--- config.mk ---
export PLATFORM = asap7
export DESIGN_NAME = rpn_stack_alu
export DESIGN_NICKNAME = d
export VERILOG_FILES = /design/src/rtl/rpn_stack_alu.sv
export SDC_FILE = /design/constraint.sdc
export NUM_CORES = 1
export LEC_CHECK = 0
export BUFFER_PORTS_ARGS = -buffer_cell BUFx2_ASAP7_75t_R
export CORE_AREA = 1 1 11.5 11.7
export CORNER = WC
export CTS_CLUSTER_DIAMETER = 15
export DETAILED_ROUTE_END_ITERATION = 8
export DIE_AREA = 0 0 12.5 12.7
export GPL_TIMING_DRIVEN = 0
export SYNTH_ARGS = -nofsm -noshare
export SYNTH_HDL_FRONTEND = slang
export SYNTH_SLANG_ARGS = --single-unit
--- constraint.sdc ---
# times in ps, capacitances in fF
create_clock -name clock -period 840 [get_ports clock]
set_clock_uncertainty 15 [all_clocks]
set_input_delay 42 -clock clock [delete_from_list [all_inputs] [get_ports clock]]
set_output_delay 42 -clock clock [all_outputs]
set_load 0.5 [all_outputs]
--- src/rtl/rpn_stack_alu.sv ---
// RPN calculator front-end driving an external 16x8 stack (push/pop strobes, top-of-stack read port).
// Optional macro RPN_SAT_EN: ADD saturates at 0xFF and SUB clamps at 0x00 instead of wrapping.
module rpn_stack_alu (
    input  logic       clock,
    input  logic       reset,
    input  logic       cmd_valid,
    output logic       cmd_ready,
    input  logic [2:0] cmd_op,
    input  logic [7:0] cmd_data,
    output logic       res_valid,
    output logic [7:0] res_data,
    output logic       err,
    output logic [4:0] depth,
    output logic       stk_push,
    output logic       stk_pop,
    output logic [7:0] stk_wdata,
    input  logic [7:0] stk_rdata,
    output logic [1:0] dbg_state
);

    // Handshake: a command transfers on a rising edge where cmd_valid && cmd_ready;
    // cmd_ready is high only in IDLE, and cmd_op/cmd_data are sampled only on that edge.

    localparam logic [2:0] OP_PUSH = 3'b000;
    localparam logic [2:0] OP_ADD  = 3'b001;
    localparam logic [2:0] OP_SUB  = 3'b010;
    localparam logic [2:0] OP_AND  = 3'b011;
    localparam logic [2:0] OP_OR   = 3'b100;
    localparam logic [2:0] OP_XOR  = 3'b101;
    localparam logic [2:0] OP_DUP  = 3'b110;
    localparam logic [2:0] OP_POP  = 3'b111;

    localparam logic [4:0] DEPTH_MAX = 5'd16;

    typedef enum logic [1:0] {
        IDLE  = 2'd0,
        POP_A = 2'd1,
        POP_B = 2'd2,
        WR    = 2'd3
    } state_t;

    state_t     state;
    logic [2:0] op_r;
    logic [7:0] opa;
    logic       legal;

    assign dbg_state = state;

    // Result is b op a, where b is the deeper operand and a was the top.
    function automatic logic [7:0] alu(input logic [2:0] op, input logic [7:0] b, input logic [7:0] a);
`ifdef RPN_SAT_EN
        logic [8:0] sum;
        logic [8:0] diff;
        sum  = {1'b0, b} + {1'b0, a};
        diff = {1'b0, b} - {1'b0, a};
`endif
        case (op)
`ifdef RPN_SAT_EN
            OP_ADD:  alu = sum[8] ? 8'hFF : sum[7:0];
            OP_SUB:  alu = diff[8] ? 8'h00 : diff[7:0];
`else
            OP_ADD:  alu = b + a;
            OP_SUB:  alu = b - a;
`endif
            OP_AND:  alu = b & a;
            OP_OR:   alu = b | a;
            OP_XOR:  alu = b ^ a;
            default: alu = 8'h00;
        endcase
    endfunction

    always_comb begin
        legal = 1'b0;
        case (cmd_op)
            OP_PUSH, OP_DUP: legal = (depth != DEPTH_MAX);
            OP_POP:          legal = (depth != 5'd0);
            default:         legal = (depth >= 5'd2);
        endcase
    end

    // Strobes are registered on the transition into the state that owns them,
    // so each is high exactly while the FSM sits in POP_A/POP_B/WR.
    always_ff @(posedge clock or negedge reset) begin
        if (!reset) begin
            state     <= IDLE;
            op_r      <= 3'd0;
            opa       <= 8'h00;
            depth     <= 5'd0;
            cmd_ready <= 1'b0;
            res_valid <= 1'b0;
            res_data  <= 8'h00;
            err       <= 1'b0;
            stk_push  <= 1'b0;
            stk_pop   <= 1'b0;
            stk_wdata <= 8'h00;
        end else begin
            res_valid <= 1'b0;
            err       <= 1'b0;
            stk_push  <= 1'b0;
            stk_pop   <= 1'b0;
            case (state)
                IDLE: begin
                    cmd_ready <= 1'b1;
                    if (cmd_valid && cmd_ready) begin
                        op_r <= cmd_op;
                        if (!legal) begin
                            err <= 1'b1;
                        end else begin
                            cmd_ready <= 1'b0;
                            case (cmd_op)
                                OP_PUSH: begin
                                    stk_wdata <= cmd_data;
                                    stk_push  <= 1'b1;
                                    state     <= WR;
                                end
                                OP_DUP: begin
                                    stk_wdata <= stk_rdata;
                                    stk_push  <= 1'b1;
                                    state     <= WR;
                                end
                                OP_POP: begin
                                    res_data  <= stk_rdata;
                                    res_valid <= 1'b1;
                                    stk_pop   <= 1'b1;
                                    state     <= POP_A;
                                end
                                default: begin
                                    stk_pop <= 1'b1;
                                    state   <= POP_A;
                                end
                            endcase
                        end
                    end
                end
                POP_A: begin
                    depth <= depth - 5'd1;
                    if (op_r == OP_POP) begin
                        cmd_ready <= 1'b1;
                        state     <= IDLE;
                    end else begin
                        opa     <= stk_rdata;
                        stk_pop <= 1'b1;
                        state   <= POP_B;
                    end
                end
                POP_B: begin
                    // stk_rdata now shows the element below the one taken in POP_A.
                    depth     <= depth - 5'd1;
                    stk_wdata <= alu(op_r, stk_rdata, opa);
                    res_data  <= alu(op_r, stk_rdata, opa);
                    res_valid <= 1'b1;
                    stk_push  <= 1'b1;
                    state     <= WR;
                end
                WR: begin
                    depth     <= depth + 5'd1;
                    cmd_ready <= 1'b1;
                    state     <= IDLE;
                end
                default: state <= IDLE;
            endcase
        end
    end

endmodule
* Word level (Yosys, flattened, before mapping)
Cells that the tools add are included.
** Word-level totals
- Register bits :: 39
- Input port bits :: 22
- Output and inout port bits :: 28
- Word-level logic and storage cells :: 87
** Cells by class
- Add/sub/neg operators :: 4
- Order comparisons :: 1
- Equality and inequality tests :: 17
- Muxes and demuxes :: 35
- Bitwise logic cells :: 4
- Reduce and logical (&&, ||, !) cells :: 15
** Operators by type and width (count)
- case mux 8 bit (2 select lines) :: 3
- two-way mux 8 bit :: 5
- case mux 8 bit (5 select lines) :: 1
- equality test 3 bit (second input constant) :: 5
- two-way mux 1 bit :: 15
- case mux 5 bit (2 select lines) :: 1
- adder 8 bit :: 1
- AND 8 bit :: 1
- two-way mux 2 bit :: 4
- bitwise OR 8 bit :: 1
- case mux 1 bit (2 select lines) :: 4
- case mux 2 bit (4 select lines) :: 1
- AND reduction 2 bit :: 4
- AND reduction 4 bit :: 2
- subtractor 8 bit :: 1
- bitwise XOR 8 bit :: 1
- equality test 3 x 2 -> 1 bit (second input constant) :: 2
- != test 2 bit (second input constant) :: 3
- adder 5 x 1 -> 5 bit (second input constant) :: 1
- >= comparator 5 x 2 -> 1 bit (second input constant) :: 1
- != test 5 bit (second input constant) :: 1
- nonzero test 5 bit :: 1
- subtractor 5 x 1 -> 5 bit (second input constant) :: 1
- equality test 2 bit (second input constant) :: 2
- 12 further kinds :: 14

* Logic depth before layout (Yosys ltp)
Gate-level depths: netlist of run 1.
- Depth in word-level cells :: 6
- Depth in mapped cells :: 14
- Mapped depth without buffers :: 13

* Least setup slack after synthesis of run 1
No wires, ideal clock.
- Kind :: register -> register
- Start :: register op_r[1]
- End :: register stk_wdata[2]
- Setup time :: 12.0 ps
- Arrival :: 651.9 ps
- Data required time :: 813.0 ps
- Slack :: 161.1 ps
- Stages on the path, launching flop included :: 15
- Buffers on the path :: 1
- Clock period less this slack :: 678.9 ps
- Cells stage by stage :: DFFASRHQNx1 -> INVx1 -> BUFx2 -> AO21x1 -> XNOR2x2 -> FAx1 -> FAx1 -> INVx1 -> AND2x2 -> AO32x1 -> AO221x1 -> AND2x2 -> AO21x1 -> AND2x2 -> AO21x1
** Between the ends
- Cells in the longest elaborated chain, start to end :: 3
- Elaborated cells between the ends (all ways) :: 7
- Classes of those cells :: 5 x eq/ne; 2 x mux
** RTL lines
- from (decl) :: RTL line 43 : logic [2:0] op_r;
- from (signal assigned) :: RTL line 105 : op_r <= cmd_op;
- equality test 3 bit (tied with other cells) :: RTL line 57 : case (op)
- case mux 8 bit (5 select lines) * :: RTL line 57
- case mux 8 bit (2 select lines) * :: RTL line 101 : case (state)
- to (signal assigned) :: RTL line 112 : stk_wdata <= cmd_data;
- to (signal assigned) :: RTL line 117 : stk_wdata <= stk_rdata;
- to (signal assigned) :: RTL line 149 : stk_wdata <= alu(op_r, stk_rdata, opa);
- to (decl) :: RTL line 16 : output logic [7:0] stk_wdata,
Mark *: on every way between the ends. The rest lies on a longest branch, timed or not.
A chain may end at the register's enable or synchronous reset.

* Final worst setup path of run 1
- Start :: register op_r[0]
- End :: register stk_wdata[2]
Same word-level chain as after synthesis.

==> results of run 1 <==
-- metrics by stage --
step                cells  power [uW]  setup WS (ps)
floorplan             380         326            161
detailed placement    504         370            107
finish                529         392            100
CTS                   528         393           98.6
global placement      504         368            112
global route          529         411           80.3
-- kinds of logic after synthesis --
group | count (synthesis)
AND/OR/NAND/NOR | 99
flip-flops | 39
adder cells (fa/ha/maj) | 6
XOR/XNOR | 17
other | 1
AO/OA/AOI/OAI | 104
buffers and inverters | 76
-- layer usage --
layer / up-vias / global-route usage [%] / part of all wire (%)
M1: 1341 / - / -
M2: 1902 / 18.3 / 41
M3: 165 / 14.8 / 48
M4: 30 / 1.85 / 7.7
M5: 0 / 2.40 / 3.3
M6: 0 / 0 / 0
M7: - / 0 / 0
-- critical path: cells and delay by family (launching register included) --
family	cells	cell delay, ps
adders and majority gates	2	155
and+or+nand+nor	4	159
DFF	1	128
buffers and inverters	1	28
xor gates and xnor gates	1	58
AOI/OAI and AO/OA	5	194
-- layout by cell type, fill, tap and decap left out, types with 3 or more instances in the layout --
master	synthesis	layout
OR2x2	7	7
OA211x2	10	10
XNOR2x2	16	16
AO32x1	7	7
AO21x1	52	52
AND4x1	6	6
NAND2x1	12	12
NOR2x1	17	17
AO222x2	3	3
AO221x1	10	10
AND2x2	25	25
INVx1	51	51
BUFx6f	5	5
OAI21x1	3	3
FAx1	4	4
DFFASRHQNx1	39	39
OA21x2	9	9
OR3x1	8	8
BUFx2	17	86
TIEHIx1	1	39
AND3x1	17	17
-- synthesized netlist by cell type, types with 2 or more instances --
library cell,number
OAI21x1,3
AND2x2,25
BUFx2,17
OR3x1,8
AO32x1,7
NOR3x1,2
AOI221x1,2
OA211x2,10
NOR2x1,17
FAx1,4
OR2x2,7
INVx1,51
BUFx6f,5
AND4x1,6
AO222x2,3
AO221x1,10
MAJx2,2
AND3x1,17
AO21x1,52
DFFASRHQNx1,39
BUFx3,2
NAND2x1,12
AOI211x1,2
OA21x2,9
XNOR2x2,16
-- final timing paths --
check                              from      endpoint  slack, ps  depth (start not counted)
max                             op_r[0]  stk_wdata[2]        100                         13
max in group asynchronous         reset       op_r[1]        732                          2
min in group asynchronous         reset        opa[5]         10                          2
max reg2reg                     op_r[0]  stk_wdata[2]        100                         13
min reg2reg                stk_wdata[2]  stk_wdata[2]         86                          2
min                        stk_rdata[3]        opa[3]          7                          3
-- sequential cells by signal, indices dropped and copies added, names as in the netlist --
signal,cells
res_data,8
cmd_ready,1
depth,5
err,1
dbg_state,2
stk_wdata,8
op_r,3
opa,8
stk_pop,1
res_valid,1
stk_push,1
-- power breakdown --
group	internal, uW	switching (uW)
clock network	6.52	15.0
registers	73.2	12.8
logic	151	133
-- layout make-up --
| type | count | area [um2] | area share (%) |
|---|---|---|---|
| Tap cell | 78 | 2.27 | 4.31 |
| Buffer | 24 | 2.14 | 4.06 |
| Sequential cell | 39 | 14.8 | 28.0 |
| Timing Repair Buffer | 63 | 4.59 | 8.69 |
| Multi-Input combinational cell | 226 | 24.5 | 46.3 |
| Clock buffer | 6 | 0.437 | 0.828 |
| Clock inverter | 2 | 0.146 | 0.276 |
| Tie cell | 39 | 1.71 | 3.23 |
| Inverter | 52 | 2.29 | 4.33 |
-- repair_timing --
action | 4_1_cts | 5_1_grt
setup buffers | 0 | 0
endpoints found under the hold margin | 56 | 1
hold buffers | 16 | 1
gates resized for setup | 0 | 0
==> load_flow_metrics.sql, run 1 <==
INSERT INTO impl_metrics (metric_group, metric, value, unit) VALUES
('yosys', 'synthesis_warning_total', '1', ''),
('critical_path', 'critical_setup_path_kind', 'reg2reg', ''),
('final_layout', 'post-route-util', '48.1', '%'),
('yosys', 'synthesized_area_fraction_occupied_by_adder_cells', '2.47', '%'),
('final_layout', 'drive_gt1_share', '39.0', '%'),
('drt', 'detail_route.first_pass.iterations', '4', ''),
('critical_path', 'arrival', '807', 'ps'),
('timing', 'min_period_over_period', '88.1', '%'),
('final_layout', 'final_design_area_no_fill', '52.8', 'um2'),
('yosys', 'yosys.area_share.simple', '20.8', '%'),
('drt', 'routedWlPerCell', '1.80', 'um'),
('yosys', 'yosys.area_share.xor_xnor', '6.24', '%'),
('run', 'number_of_max_cap_violations', '0', ''),
('final_layout', 'design.final.nets', '476', ''),
('critical_path', 'timing.critical_path.from_type', 'flip-flop', ''),
('timing', 'count_of_endpoints_failing_setup_in_the_final_report', '0', ''),
('yosys', 'synthesis.instances', '342', ''),
('timing', 'worst-slew-pin-transition', '272', 'ps'),
('grt', 'grt_pass1_vias', '3237', ''),
('floorplan', 'die_area', '159', 'um2'),
('yosys', 'synth_flop_cell', 'DFFASRHQNx1', ''),
('critical_path', 'crit_fanout', '7', ''),
('final_layout', 'n_antenna_cell', '0', ''),
('floorplan', 'floorplan.rows', '39', ''),
('min_path', 'holdCritPathClass', 'in2reg', ''),
('drt', 'routed_via_density', '6.50', ''),
('yosys', 'syn_area', '43.7', 'um2'),
('final_layout', 'fillCellCount', '625', ''),
('timing', 'period_minus_slack', '740', 'ps'),
('cts', 'cts_tree', 'done', ''),
('drt', 'drt-m2-wl', '387', 'um'),
('timing', 'timing.slew.headroom', '14.9', '%'),
('power_and_ir_drop', 'power-per-cell-area', '7410', 'nW/um2'),
('drt', 'wl_m3', '457', 'um'),
('placed_design', 'globalplace.congestion', '0.555', ''),
('floorplan', 'core_area', '110', 'um2'),
('cts', 'htree_levels', '2', ''),
('final_layout', 'flow.area_growth_from_synthesis', '20.8', '%'),
('drt', 'm4_wirelength', '73', 'um'),
('critical_path', 'max_stage_delay', '128', 'ps'),
('drt', 'drt_drc_violations_left', '0', ''),
('critical_path', 'crit_chain', 'AND2x2, AO21x1, XNOR2x2, FAx1, FAx1, INVx1, AND2x2, AO32x1, AO221x1, AND2x2, AO21x1, AND2x2, AO21x1', ''),
('critical_path', 'critPathCaptureType', 'flip-flop', ''),
('yosys', 'syn_avg_cell_area', '0.128', 'um2'),
('cts', 'clock_latency', '84', 'ps'),
('timing', 'slew_violations', '0', ''),
('critical_path', 'critPathSlowestCell', 'DFFASRHQNx1', ''),
('placed_design', 'post-dp-hpwl', '731', 'um'),
('cts', 'cts_buffers', '5', ''),
('floorplan', 'top_level_ports', '50', ''),
('drt', 'dr_total_vias', '3438', ''),
('cts', 'cts.root.buffer_cell', 'BUFx2', ''),
('grt', 'grt_max_degree', '40', ''),
('grt', 'grt_first_pass_wirelength', '1560', 'um'),
('timing', 'hold_slack', '7.04', 'ps'),
('yosys', 'post_synth_num_cell_types', '39', ''),
('cts', 'buffers_from_clock_root_to_sink_at_most', '2', ''),
('drt', 'drt_wl_total', '950', 'um'),
('yosys', 'post-synth-top-area-cell', 'DFFASRHQNx1', ''),
('cts', 'clock_sink_count', '39', ''),
('yosys', 'synth_seq_cells', '39', ''),
('placed_design', 'postPlaceCellArea', '51.0', 'um2'),
('status', 'status', 'complete, no violations', ''),
('floorplan', 'start_util', '39.8', '%'),
('yosys', 'synth_sequential_area_ratio', '33.8', '%'),
('floorplan', 'die_w', '12.5', 'um'),
('critical_path', 'critPathRequiredTime', '907', 'ps'),
('timing', 'max_freq', '1.35', 'GHz'),
('drt', 'antenna_violating_nets_post_route', '0', ''),
('power_and_ir_drop', 'vdd_ir_drop_max', '0.00247', 'V'),
('power_and_ir_drop', 'leakagePower', '0.495', 'uW');
No activity file was read; power rests on OpenSTA's default activity.
==> run 2, diff against run 1 <==
CORE_AREA = 1 1 9.8 10   (was 1 1 11.5 11.7)
DIE_AREA = 0 0 10.8 11   (was 0 0 12.5 12.7)
PLACE_DENSITY = 0.9   (was unset)
==> run 2 against run 1 <==
Setup slack better by 6.0 ps. Largest power group unchanged. Routed wire length down 5.5%. First-iteration DRC count up 82%. Critical path type unchanged.
==> load_flow_metrics.sql, run 2 (same netlist as run 1, synthesis figures left out) <==
INSERT INTO impl_metrics (metric_group, metric, value, unit) VALUES
('grt', 'global_route.usage.total', '9.31', '%'),
('floorplan', 'floorplan.rows', '33', ''),
('placed_design', 'post-dp-hpwl', '702', 'um'),
('cts', 'buffers_from_clock_root_to_sink_at_most', '2', ''),
('final_layout', 'most-common-layout-cells', 'BUFx2, AO21x1, INVx1, DFFASRHQNx1, TIEHIx1', ''),
('grt', 'grt_pass1_vias', '3180', ''),
('drt', 'detail_route.first_pass.iterations', '4', ''),
('timing', 'rsz0062_at_grt', 'false', ''),
('timing', 'timing.slew.headroom', '19.5', '%'),
('timing', 'period_minus_slack', '734', 'ps'),
('drt', 'drt_drc_violations_left', '0', ''),
('final_layout', 'reg.largest.list', 'opa x8, res_data x8, stk_wdata x8', ''),
('drt', 'routedWlPerCell', '1.75', 'um'),
('power_and_ir_drop', 'vdd_ir_drop_max', '0.00193', 'V'),
('grt', 'gr-total-overflow', '0', ''),
('timing', 'final.setup.tns', '0', 'ps'),
('critical_path', 'critical_setup_path_kind', 'reg2reg', ''),
('final_layout', 'design.final.nets', '471', ''),
('grt', 'grt_first_pass_wirelength', '1450', 'um'),
('final_layout', 'flow.area_growth_from_synthesis', '19.7', '%'),
('critical_path', 'crit_chain', 'AND2x2, AO21x1, XNOR2x2, FAx1, FAx1, INVx1, AND2x2, AO32x1, AO221x1, AND2x2, AO21x1, AND2x2, AO21x1', ''),
('cts', 'clock_latency', '80', 'ps'),
('timing', 'min_period_over_period', '87.4', '%'),
('critical_path', 'critPathSlowestCell', 'DFFASRHQNx1', ''),
('timing', 'max_freq', '1.36', 'GHz'),
('min_path', 'holdCritPathClass', 'in2reg', ''),
('final_layout', 'layout.cells.most_common', 'BUFx2', ''),
('power_and_ir_drop', 'leakagePower', '0.496', 'uW'),
('critical_path', 'critPathRequiredTime', '903', 'ps'),
('floorplan', 'chipHeight', '11', 'um'),
('critical_path', 'worstPathBufferInverterCount', '1', ''),
('critical_path', 'rrSetupSlack', '106', 'ps'),
('critical_path', 'arrival', '797', 'ps'),
('timing', 'hold_viol', '0', ''),
('grt', 'grt_max_degree', '40', ''),
('run', 'number_of_max_cap_violations', '0', ''),
('final_layout', 'n_antenna_cell', '0', ''),
('cts', 'cts_tree', 'done', ''),
('floorplan', 'top_level_ports', '50', ''),
('critical_path', 'timing.critical_path.from_type', 'flip-flop', ''),
('drt', 'drt_wl_total', '898', 'um'),
('floorplan', 'die_w', '10.8', 'um'),
('timing', 'worst-slew-pin-transition', '258', 'ps'),
('critical_path', 'critPathCaptureType', 'flip-flop', ''),
('final_layout', 'drive_gt1_share', '38.3', '%'),
('timing', 'count_of_endpoints_failing_setup_in_the_final_report', '0', ''),
('drt', 'routed_via_density', '6.88', ''),
('drt', 'dr_total_vias', '3525', ''),
('cts', 'clock_sink_count', '39', ''),
('placed_design', 'io_buffers', '46', ''),
('power_and_ir_drop', 'total_design_power', '397', 'uW'),
('critical_path', 'crit_fanout', '7', ''),
('final_layout', 'multi_input_combinational_cell_area', '24.5', 'um2'),
('cts', 'cts.root.buffer_cell', 'BUFx2', ''),
('critical_path', 'path_delay_family', 'compound AO/OA/AOI/OAI gates', ''),
('cts', 'path_clk_slew', '59', 'ps'),
('floorplan', 'core_area', '77.9', 'um2'),
('cts', 'cts_buffers', '5', ''),
('drt', 'antenna_violating_nets_post_route', '0', ''),
('status', 'status', 'complete, no violations', ''),
('cts', 'htree_levels', '2', ''),
('critical_path', 'critical-path-top-cell-by-count', 'AND2x2', ''),
('timing', 'slew_violations', '0', ''),
('placed_design', 'globalplace.congestion', '0.589', ''),
('final_layout', 'fillCellCount', '375', ''),
('power_and_ir_drop', 'power-per-cell-area', '7590', 'nW/um2'),
('critical_path', 'max_stage_delay', '122', 'ps'),
('floorplan', 'start_util', '56.1', '%'),
('drt', 'drt_first_iter_violations', '169', ''),
('final_layout', 'seqCellArea', '14.8', 'um2'),
('floorplan', 'die_area', '119', 'um2');
run 2: cell count changes in the layout (fill, tap and decap cells not counted), sizes merged:
cell	before	now
INV	54	53
BUF	93	89
run 2: path summary, 6_finish.rpt:
check / from / end / cells past startpoint
setup / recovery: op_r[0] / stk_wdata[2] / 13
setup reg to reg: op_r[0] / stk_wdata[2] / 13
hold / removal: stk_rdata[1] / opa[1] / 3
max in group asynchronous: reset / op_r[2] / 2
hold reg to reg: stk_wdata[3] / stk_wdata[3] / 2
min in group asynchronous: reset / res_data[2] / 2
run 2: cell type report:
class / instances / share of cell area [%]
multi-input cells: 226 / 46.7
well taps: 66 / 3.68
flip-flops and latches: 39 / 28.2
repair buffers: 58 / 8.08
clock buffers: 7 / 1.42
tie cells: 39 / 3.26
plain buffers: 24 / 4.09
inverters: 52 / 4.37
clock inverters: 1 / 0.139
run 2: power breakdown:
group          internal, uW  switching [uW]  total, uW
logic                   151             133        284
registers              73.2            13.3       86.5
clock network          12.2            14.1       26.3
total                   236             161        397
run 2: timing repair:
item | in CTS | in global routing
resized for setup | 0 | 0
setup buffers | 0 | 0
hold buffers | 12 | 0
endpoints found under the hold margin | 56 | 0
run 2: metal layers:
| metal | vias to the layer above | wire length [um] | global-route usage [%] |
|---|---|---|---|
| M7 | - | 0 | 0 |
| M6 | 0 | 0 | 0 |
| M5 | 0 | 36 | 2.97 |
| M4 | 41 | 121 | 2.03 |
| M3 | 273 | 458 | 19.3 |
| M2 | 1881 | 281 | 21.1 |
| M1 | 1330 | - | - |
run 2: worst reg2reg max path, stage delays in order (launching register included):
cell and delay [ps]:
DFFASRHQNx1 122, AND2x2 63, AO21x1 41, XNOR2x2 58, FAx1 63, FAx1 93
INVx1 27, AND2x2 34, AO32x1 45, AO221x1 47, AND2x2 32, AO21x1 34
AND2x2 30, AO21x1 32
run 2: metrics by stage:
stage	cells	cell area, um2	util, %	hold WS, ps	setup slack, ps
detailed placement	492	50.7	65.0	74.8	114
finish	512	52.3	67.2	5.07	106
global placement	492	50.7	65.0	74.3	126
global route	512	52.3	67.2	1.58	82.1
floorplan	380	45.4	-	-1.25	161
CTS	512	52.3	67.2	4.89	107
==> run 3, diff against run 2 <==
CTS_BUF_LIST = BUFx8_ASAP7_75t_R   (was unset)
==> run 3 against run 2 <==
Cell count is 2.3% lower. Routed wire length is 0.56% higher. Sequential share of layout area is 0.28 points higher. Sequential cell count stayed put. Non-clock buffer count is 12 lower. Sequential power is 0.7% higher. Worst hold slack worse by 3.3 ps. Register-to-register slack better by 2 ps. Clock-buffer cell count is 1 lower. First-iteration DRC count is 8.3% higher. Clock power is 30% higher. Setup slack better by 2.1 ps.
==> load_flow_metrics.sql, run 3 (same netlist as run 1, synthesis figures left out) <==
INSERT INTO impl_metrics (metric_group, metric, value, unit) VALUES
('status', 'status', 'complete, no violations', ''),
('final_layout', 'seqCellArea', '14.8', 'um2'),
('min_path', 'holdCritPathClass', 'in2reg', ''),
('power_and_ir_drop', 'leakagePower', '0.493', 'uW'),
('floorplan', 'top_level_ports', '50', ''),
('critical_path', 'timing.critical_path.from_type', 'flip-flop', ''),
('grt', 'grt_pass1_vias', '3187', ''),
('floorplan', 'floorplan.rows', '33', ''),
('timing', 'rsz0062_at_grt', 'false', ''),
('timing', 'slew_violations', '0', ''),
('drt', 'routed_via_density', '6.97', ''),
('final_layout', 'fillCellCount', '376', ''),
('final_layout', 'drive_gt1_share', '36.6', '%'),
('drt', 'routedWlPerCell', '1.81', 'um'),
('cts', 'post_cts_resized', '0', ''),
('timing', 'hold_viol', '0', ''),
('timing', 'final.setup.worst_slack', '108', 'ps'),
('floorplan', 'core_area', '77.9', 'um2'),
('grt', 'grt_max_degree', '40', ''),
('critical_path', 'r2r_start', 'op_r[0]', ''),
('min_path', 'hold_path_startpoint', 'stk_rdata[1]', ''),
('cts', 'cts_hold_repair.buffers', '0', ''),
('timing', 'max_freq', '1.37', 'GHz'),
('drt', 'drt_drc_violations_left', '0', ''),
('drt', 'drt_wl_total', '903', 'um'),
('final_layout', 'reg.largest.list', 'opa x8, res_data x8, stk_wdata x8', ''),
('run', 'number_of_max_cap_violations', '0', ''),
('power_and_ir_drop', 'vdd_ir_drop_max', '0.00206', 'V'),
('power_and_ir_drop', 'power-per-cell-area', '7820', 'nW/um2'),
('placed_design', 'placed_cells', '492', ''),
('floorplan', 'chipHeight', '11', 'um'),
('cts', 'clock_sink_count', '39', ''),
('placed_design', 'post-dp-hpwl', '702', 'um'),
('cts', 'htree_levels', '2', ''),
('placed_design', 'io_buffers', '46', ''),
('critical_path', 'critPathCaptureType', 'flip-flop', ''),
('timing', 'period_minus_slack', '732', 'ps'),
('placed_design', 'postPlaceCellArea', '50.7', 'um2'),
('grt', 'grt_first_pass_wirelength', '1440', 'um'),
('cts', 'cts_tree', 'done', ''),
('final_layout', 'layout.cells.most_common', 'BUFx2', ''),
('drt', 'drt_first_iter_violations', '183', ''),
('placed_design', 'dp_slack', '114', 'ps'),
('final_layout', 'fin_cells', '500', ''),
('final_layout', 'most-common-layout-cells', 'BUFx2, AO21x1, INVx1, DFFASRHQNx1, TIEHIx1', ''),
('floorplan', 'die_w', '10.8', 'um'),
('timing', 'count_of_endpoints_failing_setup_in_the_final_report', '0', ''),
('drt', 'antenna_violating_nets_post_route', '0', ''),
('drt', 'dr_total_vias', '3485', ''),
('cts', 'cts.root.buffer_cell', 'BUFx8', ''),
('critical_path', 'crit_start', 'op_r[0]', ''),
('final_layout', 'multi_input_combinational_cell_area', '24.5', 'um2'),
('timing', 'worst-slew-pin-transition', '258', 'ps'),
('floorplan', 'die_area', '119', 'um2'),
('final_layout', 'n_antenna_cell', '0', ''),
('timing', 'timing.slew.headroom', '19.3', '%'),
('critical_path', 'arrival', '778', 'ps'),
('cts', 'clock_latency', '68', 'ps'),
('critical_path', 'crit_fanout', '7', ''),
('grt', 'gr-total-overflow', '0', ''),
('final_layout', 'final_design_area_no_fill', '51.8', 'um2'),
('floorplan', 'start_util', '56.1', '%'),
('timing', 'min_period_over_period', '87.1', '%'),
('cts', 'path_clk_slew', '24', 'ps'),
('critical_path', 'critPathRequiredTime', '886', 'ps'),
('grt', 'global_route.usage.total', '9.28', '%'),
('drt', 'detail_route.first_pass.iterations', '5', ''),
('cts', 'cts_setup_buffers', '0', ''),
('cts', 'cts_buffers', '5', ''),
('placed_design', 'globalplace.congestion', '0.589', ''),
('timing', 'final.setup.tns', '0', 'ps'),
('cts', 'buffers_from_clock_root_to_sink_at_most', '2', ''),
('critical_path', 'critical_setup_path_kind', 'reg2reg', ''),
('final_layout', 'flow.area_growth_from_synthesis', '18.6', '%'),
('final_layout', 'design.final.nets', '459', '');
-- run 3: routing by layer --
| metal | vias up | global-route usage (%) | wire length, um |
|---|---|---|---|
| M5 | 0 | 3.22 | 40 |
| M3 | 290 | 19.2 | 459 |
| M6 | 0 | 0 | 0 |
| M7 | - | 0 | 0 |
| M1 | 1306 | - | - |
| M4 | 42 | 2.00 | 121 |
| M2 | 1847 | 20.9 | 281 |
-- run 3: power by group --
| group | internal, uW | leakage [uW] | total (uW) | switching (uW) |
|---|---|---|---|---|
| registers | 73.7 | 0.0908 | 87.1 | 13.3 |
| clock network | 19.6 | 0.0216 | 34.3 | 14.7 |
| logic | 150 | 0.380 | 284 | 134 |
| total | 243 | 0.493 | 405 | 162 |
-- run 3: layout make-up --
type,instances,area share [%]
Multi-Input combinational cell,226,47.2
Sequential cell,39,28.5
Timing Repair Buffer,46,6.47
Inverter,52,4.42
Buffer,24,4.14
Tap cell,66,3.71
Tie cell,39,3.29
Clock buffer,6,2.03
Clock inverter,2,0.253
-- run 3: metrics by stage --
step / util (%) / power [uW] / hold slack [ps]
floorplan: - / 326 / -1.25
global placement: 65.0 / 364 / 74.3
detailed placement: 65.0 / 369 / 74.8
CTS: 66.5 / 404 / 1.09
global route: 66.5 / 420 / 0.282
finish: 66.5 / 405 / 1.73
-- run 3: path summary, 6_finish.rpt --
check	end	cells past startpoint	slack [ps]
worst max-delay path	stk_wdata[2]	13	108
worst min-delay path	opa[1]	2	2
worst max register to register	stk_wdata[2]	13	108
worst min register to register	stk_wdata[3]	2	87
max in group asynchronous	op_r[2]	1	745
min in group asynchronous	res_valid	1	13
-- run 3: critical path, cell delays in order (launching register included) --
cell         delay (ps)
DFFASRHQNx1         113
AND2x2               62
AO21x1               39
XNOR2x2              58
FAx1                 62
FAx1                 94
INVx1                28
AND2x2               34
AO32x1               45
AO221x1              47
AND2x2               32
AO21x1               33
AND2x2               29
AO21x1               32
